`config.mk`:
```
export PLATFORM = ihp-sg13g2
export DESIGN_NAME = fc_argmax10
export DESIGN_NICKNAME = d
export VERILOG_FILES = /design/src/rtl/fc_argmax10.sv
export SDC_FILE = /design/constraint.sdc
export NUM_CORES = 1
export LEC_CHECK = 0
export BUFFER_PORTS_ARGS = -buffer_cell sg13g2_buf_1
export CAP_MARGIN = 25
export CORE_UTILIZATION = 45
export DETAILED_ROUTE_END_ITERATION = 7
export PLACE_DENSITY = 0.67
export SYNTH_ARGS = -nofsm -noshare
export SYNTH_HDL_FRONTEND = slang
export SYNTH_SLANG_ARGS = --single-unit
export TNS_END_PERCENT = 100
```
`constraint.sdc`:
```
create_clock -name clk -period 3.3 [get_ports clk]
set_input_delay 0.66 -clock clk [delete_from_list [all_inputs] [get_ports clk]]
set_output_delay 0.66 -clock clk [all_outputs]
set_load 0.005 [all_outputs]
```
`src/rtl/fc_argmax10.sv`:
```
// fc_argmax10 - final argmax over the ten Float8 class scores of the last
// fully-connected layer. One score comparison per cycle. Latency from the
// accepted start edge to done is 10 cycles when ena is held high.
//
// Ports:
//   clk     - clock, rising edge
//   iRst_n  - asynchronous active-low reset
//   ena     - clock enable; low holds every flop, including the scan position
//   start   - single-cycle request, honoured only in IDLE or DONE
//   scores  - packed scores, class k at scores[8k+7:8k] (sign/magnitude Float8)
//   pred    - index of the winning class (valid while done)
//   best    - Float8 value of the winning score (valid while done)
//   busy    - high in LOAD and SCAN
//   done    - high in DONE
//
// Build option: FC_ARGMAX_RELU_EN clamps every negative score to 0x00 at LOAD.
//
//  state | meaning
//  IDLE  | after reset, waiting for start
//  LOAD  | snapshot scores, seed best/pred with class 0
//  SCAN  | compare class idx against best, one class per cycle
//  DONE  | results held, start re-enters LOAD
module fc_argmax10 #(
   parameter int N_CLASS = 10,
   parameter int IDX_W   = 4
) (
   input  logic                   clk,
   input  logic                   iRst_n,
   input  logic                   ena,
   input  logic                   start,
   input  logic [8*N_CLASS-1:0]   scores,
   output logic [IDX_W-1:0]       pred,
   output logic [7:0]             best,
   output logic                   busy,
   output logic                   done
);

   localparam logic [1:0] S_IDLE = 2'd0;
   localparam logic [1:0] S_LOAD = 2'd1;
   localparam logic [1:0] S_SCAN = 2'd2;
   localparam logic [1:0] S_DONE = 2'd3;

   logic [1:0]       state_q, state_d;
   logic [IDX_W-1:0] idx_q,   idx_d;
   logic [IDX_W-1:0] pred_q,  pred_d;
   logic [7:0]       best_q,  best_d;
   logic             busy_q,  busy_d;
   logic             done_q,  done_d;
   logic [7:0]       score_q [N_CLASS];
   logic [7:0]       score_d [N_CLASS];
   logic [7:0]       cur_score;

   function automatic logic [7:0] clamp_score(input logic [7:0] v);
`ifdef FC_ARGMAX_RELU_EN
      return v[7] ? 8'h00 : v;
`else
      return v;
`endif
   endfunction

   // Maps sign/magnitude onto an unsigned order: positives above negatives,
   // negative magnitudes inverted, and -0 folded onto +0 so they tie.
   function automatic logic [7:0] order_key(input logic [7:0] v);
      logic [7:0] n;
      n = (v == 8'h80) ? 8'h00 : v;
      return n[7] ? {1'b0, ~n[6:0]} : {1'b1, n[6:0]};
   endfunction

   always_comb begin
      state_d   = state_q;
      idx_d     = idx_q;
      pred_d    = pred_q;
      best_d    = best_q;
      busy_d    = busy_q;
      done_d    = done_q;
      score_d   = score_q;
      cur_score = score_q[idx_q];
      if (ena) begin
         case (state_q)
            S_IDLE, S_DONE: begin
               if (start) begin
                  state_d = S_LOAD;
                  busy_d  = 1'b1;
                  done_d  = 1'b0;
               end
            end
            S_LOAD: begin
               for (int k = 0; k < N_CLASS; k++) begin
                  score_d[k] = clamp_score(scores[8*k +: 8]);
               end
               best_d  = clamp_score(scores[7:0]);
               pred_d  = '0;
               idx_d   = IDX_W'(1);
               state_d = S_SCAN;
            end
            S_SCAN: begin
               // strict compare: on a tie the earlier class keeps the win
               if (order_key(cur_score) > order_key(best_q)) begin
                  best_d = cur_score;
                  pred_d = idx_q;
               end
               if (idx_q == IDX_W'(N_CLASS - 1)) begin
                  state_d = S_DONE;
                  busy_d  = 1'b0;
                  done_d  = 1'b1;
                  idx_d   = '0;
               end else begin
                  idx_d = idx_q + 1'b1;
               end
            end
            default: state_d = S_IDLE;
         endcase
      end
   end

   always_ff @(posedge clk or negedge iRst_n) begin
      if (!iRst_n) begin
         state_q <= S_IDLE;
         idx_q   <= '0;
         pred_q  <= '0;
         best_q  <= 8'h00;
         busy_q  <= 1'b0;
         done_q  <= 1'b0;
         for (int k = 0; k < N_CLASS; k++) begin
            score_q[k] <= 8'h00;
         end
      end else begin
         state_q <= state_d;
         idx_q   <= idx_d;
         pred_q  <= pred_d;
         best_q  <= best_d;
         busy_q  <= busy_d;
         done_q  <= done_d;
         score_q <= score_d;
      end
   end

   assign pred = pred_q;
   assign best = best_q;
   assign busy = busy_q;
   assign done = done_q;

endmodule

```
`ihp-sg13g2_excerpts/config.mk`:
```
# From ihp-sg13g2/config.mk (excerpt)
# A value set with ?= is a default, which the design's own settings replace.
export DONT_USE_CELLS += \
sg13g2_lgcp_1 \
sg13g2_sighold \
sg13g2_slgcp_1 \
sg13g2_dfrbp_2
export MIN_ROUTING_LAYER    ?= Metal2
export MAX_ROUTING_LAYER    ?= Metal5
```
`ihp-sg13g2_excerpts/tech.lef`:
```
# From ihp-sg13g2/lef/sg13g2_tech.lef (excerpt)
LAYER Metal2
  TYPE ROUTING ;
  DIRECTION VERTICAL ;
  PITCH 0.48 ;
  WIDTH 0.20 ;
END Metal2
LAYER Metal3
  TYPE ROUTING ;
  DIRECTION HORIZONTAL ;
  PITCH 0.42 ;
  WIDTH 0.20 ;
END Metal3
LAYER Metal4
  TYPE ROUTING ;
  DIRECTION VERTICAL ;
  PITCH 0.48 ;
  WIDTH 0.20 ;
END Metal4
LAYER Metal5
  TYPE ROUTING ;
  DIRECTION HORIZONTAL ;
  PITCH 0.42 ;
  WIDTH 0.20 ;
END Metal5
# From ihp-sg13g2/lef/sg13g2_stdcell.lef (excerpt)
SITE CoreSite
  CLASS CORE ;
  SIZE 0.48 BY 3.78 ;
END CoreSite
```
`ihp-sg13g2_excerpts/setRC.tcl`:
```
# From ihp-sg13g2/setRC.tcl (excerpt)
# Resistance in kohm and capacitance in pF, per um of wire. Final timing uses extracted values instead.
set_layer_rc -layer Metal2 -resistance 2.53519E-03 -capacitance 1.69121E-04
set_layer_rc -layer Metal3 -resistance 1.54329E-03 -capacitance 1.82832E-04
set_layer_rc -layer Metal4 -resistance 6.31424E-04 -capacitance 1.66454E-04
set_layer_rc -layer Metal5 -resistance 6.84051E-04 -capacitance 8.57431E-05
set_wire_rc -signal -resistance 2.07259E-03 -capacitance 1.73072E-04
set_wire_rc -clock -resistance 2.48603E-03 -capacitance 1.44812E-04
```
`ihp-sg13g2_excerpts/cells.lib`:
```
/* Parts of the Liberty data used for synthesis and timing (excerpt, values as in the source). It
   holds, for a selection of cell families, the type with the most total area after synthesis of run
   1. Some cells of the worst setup path after synthesis of run 1 are included. Delay tables are
   given for some arcs of that path, cut to the rows and columns near its slews and loads. Of an
   arc's conditions, only those that set its delay on the path are kept. Everything else is left
   out. */
/* ihp-sg13g2/lib/sg13g2_stdcell_typ_1p20V_25C.lib */
library (sg13g2_stdcell_typ_1p20V_25C) {
  delay_model : table_lookup;
  capacitive_load_unit (1,pf);
  leakage_power_unit : "1pW";
  time_unit : "1ns";
  voltage_unit : "1V";
  nom_temperature : 25;
  nom_voltage : 1.2;
  operating_conditions (sg13g2_stdcell_typ_1p20V_25C) {
    process : 1;
    temperature : 25;
    voltage : 1.2;
  }
  lu_table_template (TIMING_DELAY_7x7ds1) {
    variable_1 : input_net_transition;
    variable_2 : total_output_net_capacitance;
  }
  cell (sg13g2_and4_1) {
    area : 14.5152;
    pin (X) {
      direction : "output";
      function : "(A*B*C*D)";
      max_capacitance : 0.3;
      timing () {
        related_pin : "D";
        timing_sense : positive_unate;
        timing_type : combinational;
        cell_rise (TIMING_DELAY_7x7ds1) {
          index_1 ("0.0186, 0.0966, 0.174");
          index_2 ("0.001, 0.0234");
          values ( \
            "0.139669, 0.222515", \
            "0.167619, 0.250848", \
            "0.188147, 0.272422" \
          );
        }
      }
    }
    pin (A) {
      direction : "input";
      capacitance : 0.00236977;
      rise_capacitance : 0.0023564;
      fall_capacitance : 0.00238314;
    }
    pin (B) {
      direction : "input";
      capacitance : 0.00249579;
      rise_capacitance : 0.00253026;
      fall_capacitance : 0.00246131;
    }
    pin (C) {
      direction : "input";
      capacitance : 0.00249119;
      rise_capacitance : 0.00253497;
      fall_capacitance : 0.00244741;
    }
    pin (D) {
      direction : "input";
      capacitance : 0.00249915;
      rise_capacitance : 0.00255237;
      fall_capacitance : 0.00244592;
    }
  }
  cell (sg13g2_buf_16) {
    area : 45.36;
    pin (X) {
      direction : "output";
      function : "A";
      max_capacitance : 4.8;
      timing () {
        related_pin : "A";
        timing_sense : positive_unate;
        timing_type : combinational;
        cell_rise (TIMING_DELAY_7x7ds1) {
          index_1 ("0.0186, 0.0966, 0.174");
          index_2 ("0.001, 0.3744");
          values ( \
            "0.0559696, 0.129942", \
            "0.09361, 0.168776", \
            "0.118026, 0.195208" \
          );
        }
      }
    }
    pin (A) {
      direction : "input";
      capacitance : 0.0170499;
      rise_capacitance : 0.0173358;
      fall_capacitance : 0.016764;
    }
  }
  cell (sg13g2_dfrbpq_1) {
    area : 48.9888;
    cell_leakage_power : 510.516;
    pin (Q) {
      direction : "output";
      function : "IQ";
      max_capacitance : 0.3;
      timing () {
        related_pin : "CLK";
        timing_sense : non_unate;
        timing_type : rising_edge;
        cell_rise (TIMING_DELAY_7x7ds1) {
          index_1 ("0.0186, 0.0966");
          index_2 ("0.0234, 0.039");
          values ( \
            "0.221556, 0.264872", \
            "0.259702, 0.303134" \
          );
        }
      }
    }
    pin (CLK) {
      direction : "input";
      capacitance : 0.00276968;
      rise_capacitance : 0.00296935;
      fall_capacitance : 0.00253673;
    }
    pin (D) {
      direction : "input";
      capacitance : 0.00141962;
      rise_capacitance : 0.00140953;
      fall_capacitance : 0.00142972;
    }
    pin (RESET_B) {
      direction : "input";
      capacitance : 0.00508666;
      rise_capacitance : 0.00509659;
      fall_capacitance : 0.00507838;
    }
    ff (IQ,IQN) {
      clear : "RESET_B'";
      clocked_on : "CLK";
      next_state : "D";
    }
  }
  cell (sg13g2_mux2_1) {
    area : 18.144;
    cell_leakage_power : 246.339;
    pin (X) {
      direction : "output";
      function : "(!S*A0)+(S*A1)";
      max_capacitance : 0.3;
      timing () {
        related_pin : "S";
        timing_sense : negative_unate;
        timing_type : combinational;
        when : "(A0 * !A1)";
        cell_fall (TIMING_DELAY_7x7ds1) {
          index_1 ("0.0186, 0.0966, 0.174");
          index_2 ("0.001, 0.0234");
          values ( \
            "0.138607, 0.204684", \
            "0.171992, 0.237997", \
            "0.193266, 0.259153" \
          );
        }
      }
    }
    pin (A0) {
      direction : "input";
      capacitance : 0.00278055;
      rise_capacitance : 0.00282301;
      fall_capacitance : 0.00273808;
    }
    pin (A1) {
      direction : "input";
      capacitance : 0.00288461;
      rise_capacitance : 0.0029269;
      fall_capacitance : 0.00284232;
    }
    pin (S) {
      direction : "input";
      capacitance : 0.00505031;
      rise_capacitance : 0.00509659;
      fall_capacitance : 0.00500403;
    }
  }
  cell (sg13g2_nand2_1) {
    area : 7.2576;
    cell_leakage_power : 81.2456;
    pin (Y) {
      direction : "output";
      function : "!(A*B)";
      max_capacitance : 0.3;
    }
    pin (A) {
      direction : "input";
      capacitance : 0.00288593;
      rise_capacitance : 0.00292764;
      fall_capacitance : 0.00284422;
    }
    pin (B) {
      direction : "input";
      capacitance : 0.00297812;
      rise_capacitance : 0.00309603;
      fall_capacitance : 0.0028602;
    }
  }
  cell (sg13g2_nor2_2) {
    area : 10.8864;
    pin (Y) {
      direction : "output";
      function : "!(A+B)";
      max_capacitance : 0.3;
      timing () {
        related_pin : "B";
        timing_sense : negative_unate;
        timing_type : combinational;
        cell_rise (TIMING_DELAY_7x7ds1) {
          index_1 ("0.0186, 0.0966");
          index_2 ("0.0234, 0.039");
          values ( \
            "0.0993172, 0.144975", \
            "0.133242, 0.179925" \
          );
        }
      }
    }
    pin (A) {
      direction : "input";
      capacitance : 0.00580332;
      rise_capacitance : 0.0057576;
      fall_capacitance : 0.00584904;
    }
    pin (B) {
      direction : "input";
      capacitance : 0.00560432;
      rise_capacitance : 0.00575112;
      fall_capacitance : 0.00545751;
    }
  }
  cell (sg13g2_o21ai_1) {
    area : 9.072;
    cell_leakage_power : 126.64;
    pin (Y) {
      direction : "output";
      function : "!((A1+A2)*B1)";
      max_capacitance : 0.3;
      timing () {
        related_pin : "A2";
        timing_sense : negative_unate;
        timing_type : combinational;
        cell_fall (TIMING_DELAY_7x7ds1) {
          index_1 ("0.0966, 0.174, 0.3294");
          index_2 ("0.001, 0.0234");
          values ( \
            "0.0625656, 0.168741", \
            "0.0752713, 0.197652", \
            "0.0903018, 0.244209" \
          );
        }
      }
    }
    pin (A1) {
      direction : "input";
      capacitance : 0.00337155;
      rise_capacitance : 0.00346418;
      fall_capacitance : 0.00327892;
    }
    pin (A2) {
      direction : "input";
      capacitance : 0.0033406;
      rise_capacitance : 0.00352754;
      fall_capacitance : 0.00315366;
    }
    pin (B1) {
      direction : "input";
      capacitance : 0.00320963;
      rise_capacitance : 0.00329962;
      fall_capacitance : 0.00311964;
    }
  }
  cell (sg13g2_or3_2) {
    area : 14.5152;
    pin (X) {
      direction : "output";
      function : "(A+B+C)";
      max_capacitance : 0.6;
      timing () {
        related_pin : "C";
        timing_sense : positive_unate;
        timing_type : combinational;
        cell_rise (TIMING_DELAY_7x7ds1) {
          index_1 ("0.0186, 0.0966");
          index_2 ("0.001, 0.0468");
          values ( \
            "0.0662323, 0.138294", \
            "0.106952, 0.180156" \
          );
        }
      }
    }
    pin (A) {
      direction : "input";
      capacitance : 0.00258569;
      rise_capacitance : 0.00259398;
      fall_capacitance : 0.00257739;
    }
    pin (B) {
      direction : "input";
      capacitance : 0.00252154;
      rise_capacitance : 0.00255633;
      fall_capacitance : 0.00248675;
    }
    pin (C) {
      direction : "input";
      capacitance : 0.00239671;
      rise_capacitance : 0.002495;
      fall_capacitance : 0.00229842;
    }
  }
}
```
== The excerpt's cells in the synthesized netlist of run 1 ==
{| class="wikitable"
|+ Instances and area
! library cell !! count !! area (um^2)
|-
| dfrbpq_1 || 100 || 4898.9
|-
| mux2_1 || 89 || 1614.8
|-
| o21ai_1 || 36 || 326.6
|-
| nand2_1 || 40 || 290.3
|-
| buf_16 || 3 || 136.1
|-
| nor2_2 || 5 || 54.4
|-
| and4_1 || 1 || 14.5
|-
| or3_2 || 1 || 14.5
|-
| types not in the excerpt (33) || 230 || 2684.9
|-
| all cells || 505 || 10035.0
|}

== Cell delays on the worst setup path before layout of run 1 ==
Ideal clock, no wire load.

* Kind: register to register
* Launch clock arrival: 0.0000 ns

{| class="wikitable"
|+ Arc by arc
! library cell !! timing arc !! edge in and out !! slew at the input (ns) !! fanout !! output load (pF) !! arc delay (ns) !! output arrival (ns)
|-
| dfrbpq_1 || CLK to Q || rise to rise || 0.0000 || 2 || 0.0272 || 0.2229 || 0.2229
|-
| buf_16 || A to X || rise to rise || 0.1182 || 10 || 0.0944 || 0.1194 || 0.3423
|-
| buf_16 || A to X || rise to rise || 0.0411 || 10 || 0.0593 || 0.0784 || 0.4207
|-
| mux2_1 || S to X || rise to fall || 0.0296 || 1 || 0.0032 || 0.1496 || 0.5704
|-
| o21ai_1 || A2 to Y || fall to rise || 0.0358 || 1 || 0.0025 || 0.0756 || 0.6460
|-
| or3_2 || C to X || rise to rise || 0.0656 || 3 || 0.0086 || 0.1029 || 0.7489
|-
| and4_2 || C to X || rise to rise || 0.0340 || 4 || 0.0113 || 0.1921 || 0.9410
|-
| and4_1 || D to X || rise to rise || 0.0584 || 3 || 0.0093 || 0.1847 || 1.1257
|-
| o21ai_1 || A1 to Y || rise to fall || 0.0641 || 1 || 0.0036 || 0.0734 || 1.1991
|-
| buf_4 || A to X || fall to fall || 0.0455 || 7 || 0.0226 || 0.0904 || 1.2895
|-
| and2_1 || B to X || fall to fall || 0.0330 || 1 || 0.0028 || 0.0725 || 1.3620
|-
| a21o_1 || A2 to X || fall to fall || 0.0210 || 1 || 0.0036 || 0.1088 || 1.4709
|-
| buf_4 || A to X || fall to fall || 0.0298 || 6 || 0.0212 || 0.0819 || 1.5528
|-
| nor2_2 || B to Y || fall to rise || 0.0314 || 7 || 0.0247 || 0.1087 || 1.6615
|-
| o21ai_1 || A2 to Y || rise to fall || 0.1212 || 1 || 0.0014 || 0.0687 || 1.7302
|}

* Data arrival time: 1.7302 ns
* Required time: 3.1754 ns
* Slack: 1.4452 ns

==> impl_metrics.env, run 1 <==
export IMPL_layout_commonest_cell="buf_1"
export IMPL_end_kind="register"
export IMPL_netlist_area_leader_share=0.488
export IMPL_path_clk_slew_ns=0.03
export IMPL_power_density_nw_per_um2=538
export IMPL_cp_max_fo=8
export IMPL_dr_pass1_iters=4
export IMPL_syn_mean_instance_area_um2=19.9
export IMPL_drt_wl_total_mm=19.6
export IMPL_grt_max_degree=17
export IMPL_critPathKind="reg -> reg"
export IMPL_start_util=0.457
export IMPL_crit_arrival_ns=2.74
export IMPL_worst_slew_pin_slew_ns=0.346
export IMPL_p_leak_nw=731
export IMPL_n_antenna_cell=0
export IMPL_nets=720
export IMPL_groute_usage_overall=0.0791
export IMPL_ys_flop_type="dfrbpq_1"
export IMPL_dp_hpwl_mm=16.2
export IMPL_clock_skew_ns=0.00934
export IMPL_whs_path_depth=2
export IMPL_hold_violations=0
export IMPL_critPathRequiredTime_ns=3.47
export IMPL_crit_buf_inv=2
export IMPL_num_vias=4169
export IMPL_drt_iter0_markers=204
export IMPL_violations="max-fanout violations"
export IMPL_status="finished with violations"
export IMPL_post_cts_setup_buffers=0
export IMPL_cp_cell_sequence="buf_1 -> buf_1 -> mux4_1 -> nor2_1 -> nor4_1 -> nor4_2 -> and4_1 -> o21ai_1 -> nand3_1 -> a21oi_2 -> nor2_2 -> o21ai_1"
export IMPL_internal_power_mw=4.36
export IMPL_ir_drop_uv=15500
export IMPL_maxCapViolations=0
export IMPL_die_h_um=184
export IMPL_dieArea_um2=34000
export IMPL_clkSinkCount=100
export IMPL_cts_buffers=17
export IMPL_most_common_layout_cells="143 x buf_1, 100 x dfrbpq_1, 89 x mux2_1"
export IMPL_cts_tree="done"
export IMPL_swShare=0.291
export IMPL_syn_nets=589
export IMPL_gp_congestion=0.546
export IMPL_rsz0062_at_grt="no"
export IMPL_rows=39
export IMPL_crit_cells=12
export IMPL_ios=98
export IMPL_slowest_delay_ns=0.30
export IMPL_crit_slowest_cell="nor4_1"
export IMPL_post_route_period_util=0.778
export IMPL_setup_viol=0
export IMPL_n_tap_cell=0
export IMPL_core_um2=21900
export IMPL_fin_util=0.521
export IMPL_setup_tns_ns=0
export IMPL_grt_pass1_wl_mm=30.4
export IMPL_die_width_um=184
export IMPL_ant_nets=0
export IMPL_hp_class="reg -> reg"
export IMPL_synth_cell_types=41
export IMPL_place_ws_ns=0.722
export IMPL_timing_fmax_mhz=390
export IMPL_clockPowerShare=0.179
export IMPL_ys_ff_latch=100
export IMPL_cts_resized_gates=0
export IMPL_antenna_found_initial=0
export IMPL_worst_slack_ns=0.733
export IMPL_grt_overflow_total=0
export IMPL_syn_inst=505
export IMPL_cts_root_buffer="buf_8"
export IMPL_synthTopCellsByArea="dfrbpq_1 49%, mux2_1 16%, o21ai_1 3.3%, mux4_1 3.0%, nand2_1 2.9%"
export IMPL_syn_area_um2=10000
export IMPL_fin_crit_ns=2.57
export IMPL_clk_latency_ns=0.30
export IMPL_yosysWarnings=1
export IMPL_crit_family="simple AND/OR/NAND/NOR gates"
export IMPL_seqPwrFrac=0.442
export IMPL_layout_drive_gt1_share=0.0743
export IMPL_seq_area_frac_synth=0.488
export IMPL_power_frac_comb=0.380
export IMPL_synth_top_area_cell="dfrbpq_1"
export IMPL_drc_errors=0
export IMPL_reg2reg_depth=12
export IMPL_grt_pass1_vias=4538
export IMPL_vias_per_cell=6.45
export IMPL_ctsHoldBuffers=0
export IMPL_slew_violations=0
export IMPL_p_sw_mw=1.79
export IMPL_htree_levels=4
export IMPL_critPathLaunchType="register"
export IMPL_drv_fanout=1
export IMPL_wire_per_inst_um=30.3
export IMPL_area_growth_pct=13.8
export IMPL_max_slew_margin=0.862
export IMPL_cts_path_max_buffers=2
export IMPL_portBuffers=97
[per-layer routing]
| metal | wire [um] | vias to the layer above | GRT usage |
|---|---|---|---|
| Metal1 | - | 2166 | - |
| Metal2 | 9770 | 1917 | 0.187 |
| Metal3 | 9230 | 86 | 0.134 |
| Metal4 | 585 | 0 | 0 |
| Metal5 | 0 | - | 0 |
[cell type report]
type | count | area, um^2
fill | 1199 | 10500
timing repair buffer | 145 | 1070
clock inverter | 12 | 65.3
clock buffer | 17 | 749
multi-input combinational | 350 | 4520
inverter | 22 | 122
sequential | 100 | 4900
[cells in the mapped netlist (all sizes together), types with 3 or more instances]
cell,n
a21oi,16
nand2,40
nand4,3
a21o,13
mux4,8
nor2b,5
dfrbpq,100
a221oi,7
o21ai,36
nand3b,7
or4,4
nand2b,7
inv,22
nor3,9
nand3,20
a22oi,11
or2,4
buf,33
xnor2,3
nor2,31
and2,10
nor4,10
mux2,100
[power groups by stage]
stage	Sequential [mW]	Combinational (mW)	Clock (mW)
5_1_grt	2.77	2.56	1.16
6_report	2.71	2.33	1.10
2_1_floorplan	2.62	2.01	0
3_5_place_dp	2.73	2.31	0
3_3_place_gp	2.72	2.28	0
4_1_cts	2.72	2.33	1.11
[stage by stage]
step	hold WS (ns)	area [um^2]	power [mW]	cells
2_1_floorplan	0.277	10000	4.62	505
3_3_place_gp	0.287	10600	5.00	617
3_5_place_dp	0.293	10600	5.05	617
4_1_cts	0.302	11400	6.16	646
5_1_grt	0.304	11400	6.48	646
6_report	0.301	11400	6.14	646
[worst paths after layout]
path                               end  slack [ns]  startpoint
max reg2reg                    best[0]        0.73    idx_q[0]
min                               busy        0.30        busy
min reg2reg                       busy        0.30        busy
max                            best[0]        0.73    idx_q[0]
min in group asynchronous  score_q[40]        0.69      iRst_n
max in group asynchronous   score_q[4]        1.80      iRst_n
[logic make-up (layout without fill, tap and decap cells)]
family | Yosys count | after routing | share of synthesized area
AO/OA/AOI/OAI | 83 | 83 | 0.0866
XOR/XNOR | 4 | 4 | 0.00579
buffers and inverters | 55 | 196 | 0.0615
flip-flops | 100 | 100 | 0.488
multiplexers | 108 | 108 | 0.213
AND/OR/NAND/NOR | 155 | 155 | 0.145
[worst min-delay path, cell delays in order (launching register included)]
cell,delay (ns)
dfrbpq_1,0.18
inv_1,0.04
a22oi_1,0.04
[sequential cells by signal, summed over array words and instances, names as in the netlist]
name     count
pred         4
state_q      2
busy         1
score_q     80
idx_q        4
done         1
best         8
Note: power is estimated with default switching activity, not from simulation.
==> run 2, diff against run 1 <==
==> constraint.sdc (replaced) <==
create_clock -name clk -period 2.4 [get_ports clk]
set_input_delay 0.48 -clock clk [delete_from_list [all_inputs] [get_ports clk]]
set_output_delay 0.48 -clock clk [all_outputs]
set_load 0.005 [all_outputs]
==> impl_metrics.env, run 2 (synthesized netlist as in run 1, its figures left out) <==
export IMPL_grt_max_degree=17
export IMPL_critPathRequiredTime_ns=2.58
export IMPL_final_area_um2=11600
export IMPL_timing_fmax_mhz=457
export IMPL_critPathKind="reg -> reg"
export IMPL_layout_drive_gt1_share=0.0913
export IMPL_whs_path_depth=2
export IMPL_die_width_um=184
export IMPL_gp_congestion=0.534
export IMPL_reg2reg_depth=13
export IMPL_violations="max-fanout violations"
export IMPL_dr_pass1_iters=4
export IMPL_crit_arrival_ns=2.36
export IMPL_grt_pass1_wl_mm=30.8
export IMPL_cts_path_max_buffers=2
export IMPL_grt_overflow_total=0
export IMPL_rsz0062_at_grt="no"
export IMPL_maxCapViolations=0
export IMPL_post_route_period_util=0.911
export IMPL_antenna_found_initial=0
export IMPL_nets=731
export IMPL_startpoint="idx_q[0]"
export IMPL_clock_skew_ns=0.00463
export IMPL_drc_errors=0
export IMPL_groute_usage_overall=0.0807
export IMPL_p_leak_nw=719
export IMPL_slowest_delay_ns=0.22
export IMPL_n_antenna_cell=0
export IMPL_ir_drop_uv=14100
export IMPL_min_from="pred[2]"
export IMPL_post_cts_setup_buffers=0
export IMPL_most_common_layout_cells="142 x buf_1, 100 x dfrbpq_1, 89 x mux2_1"
export IMPL_hold_violations=0
export IMPL_setup_tns_ns=0
export IMPL_portBuffers=97
export IMPL_clkSinkCount=100
export IMPL_path_clk_slew_ns=0.03
export IMPL_ant_nets=0
export IMPL_wl_metal3_mm=8.80
export IMPL_hp_class="reg -> reg"
export IMPL_setup_viol=0
export IMPL_layout_commonest_cell="buf_1"
export IMPL_worst_slew_pin_slew_ns=0.322
export IMPL_crit_slowest_cell="nand4_1"
export IMPL_wl_metal4_um=356
export IMPL_core_um2=21900
export IMPL_cts_buffers=17
export IMPL_largest_reg_flops=80
export IMPL_start_util=0.457
export IMPL_dp_hpwl_mm=16.3
export IMPL_wire_per_inst_um=30.1
export IMPL_cp_max_fo=8
export IMPL_end_kind="register"
export IMPL_die_h_um=184
export IMPL_worstReg2RegEnd="best[4]"
export IMPL_crit_path_frequent_cell="nand3_1"
export IMPL_rows=39
export IMPL_clk_latency_ns=0.30
export IMPL_ios=98
export IMPL_endpoint="best[4]"
export IMPL_slew_violations=0
export IMPL_wl_metal2_mm=10.6
export IMPL_htree_levels=4
export IMPL_cts_resized_gates=0
export IMPL_reg2reg_from="idx_q[0]"
export IMPL_cts_root_buffer="buf_8"
export IMPL_power_density_nw_per_um2=734
export IMPL_drt_iter0_markers=204
export IMPL_cp_cell_sequence="buf_2 -> buf_2 -> mux2_2 -> nor3_2 -> nor4_1 -> nor4_2 -> nand4_1 -> nand3_1 -> nand3_1 -> a21oi_2 -> buf_1 -> nand3_1 -> nand3_1"
export IMPL_n_tap_cell=0
export IMPL_max_slew_margin=0.872
export IMPL_num_vias=4149
export IMPL_critPathLaunchType="register"
export IMPL_area_growth_pct=15.3
export IMPL_regMostFlops="score_q"
export IMPL_drt_wl_total_mm=19.8
export IMPL_rrSetupSlack_ns=0.21
export IMPL_cts_tree="done"
export IMPL_dpl_cell_area_um2=10800
export IMPL_fin_crit_ns=2.19
export IMPL_ctsHoldBuffers=0
export IMPL_status="finished with violations"
export IMPL_grt_pass1_vias=4522
export IMPL_drv_fanout=1
export IMPL_dieArea_um2=34000
export IMPL_vias_per_cell=6.32
run 2: cell count changes in the layout (fill, tap and decap cells not counted), sizes merged:
| cell | before | now |
|---|---|---|
| buf | 162 | 173 |
run 2: layout make-up:
type                       instances  area, um^2
clock buffer                      17         749
clock inverter                    12        65.3
fill                            1223       10400
inverter                          22         122
multi-input combinational        350        4520
sequential                       100        4900
timing repair buffer             156        1210
run 2: worst max-delay path: cells and delay by family, from the launching register on:
| family | cells | cell delay, ns |
|---|---|---|
| muxes | 1 | 0.21 |
| buffers and inverters | 3 | 0.49 |
| and+or+nand+nor | 8 | 1.02 |
| AOI/OAI and AO/OA | 1 | 0.16 |
| DFF | 1 | 0.19 |
run 2: power by group:
group	internal (mW)	switching [mW]
clock network	1.01	0.495
logic	1.64	1.62
registers	3.38	0.350
run 2: worst min-delay path by stage:
stage             endpoint  slack (ns)
2_1_floorplan  score_q[74]        0.28
3_3_place_gp          busy        0.29
3_5_place_dp       pred[2]        0.29
4_1_cts            pred[2]        0.30
5_1_grt            pred[1]        0.31
6_report           pred[2]        0.30
run 2: per-stage QoR:
| stage | instances | hold WS (ns) | setup WS [ns] | utilization | power, mW |
|---|---|---|---|---|---|
| 6_report | 657 | 0.298 | 0.213 | 0.527 | 8.49 |
| 5_1_grt | 657 | 0.313 | 0.00683 | 0.527 | 9.00 |
| 4_1_cts | 657 | 0.300 | 0.248 | 0.527 | 8.51 |
| 3_5_place_dp | 628 | 0.291 | 0.249 | 0.490 | 6.97 |
| 3_3_place_gp | 628 | 0.286 | 0.316 | 0.490 | 6.93 |
| 2_1_floorplan | 505 | 0.277 | 0.545 | - | 6.36 |
run 2: routing by layer:
metal	track usage	share of wire	vias to the layer above
Metal1	-	-	2193
Metal2	0.202	0.54	1892
Metal3	0.128	0.45	61
Metal4	0	0.018	3
Metal5	0	0.0011	-
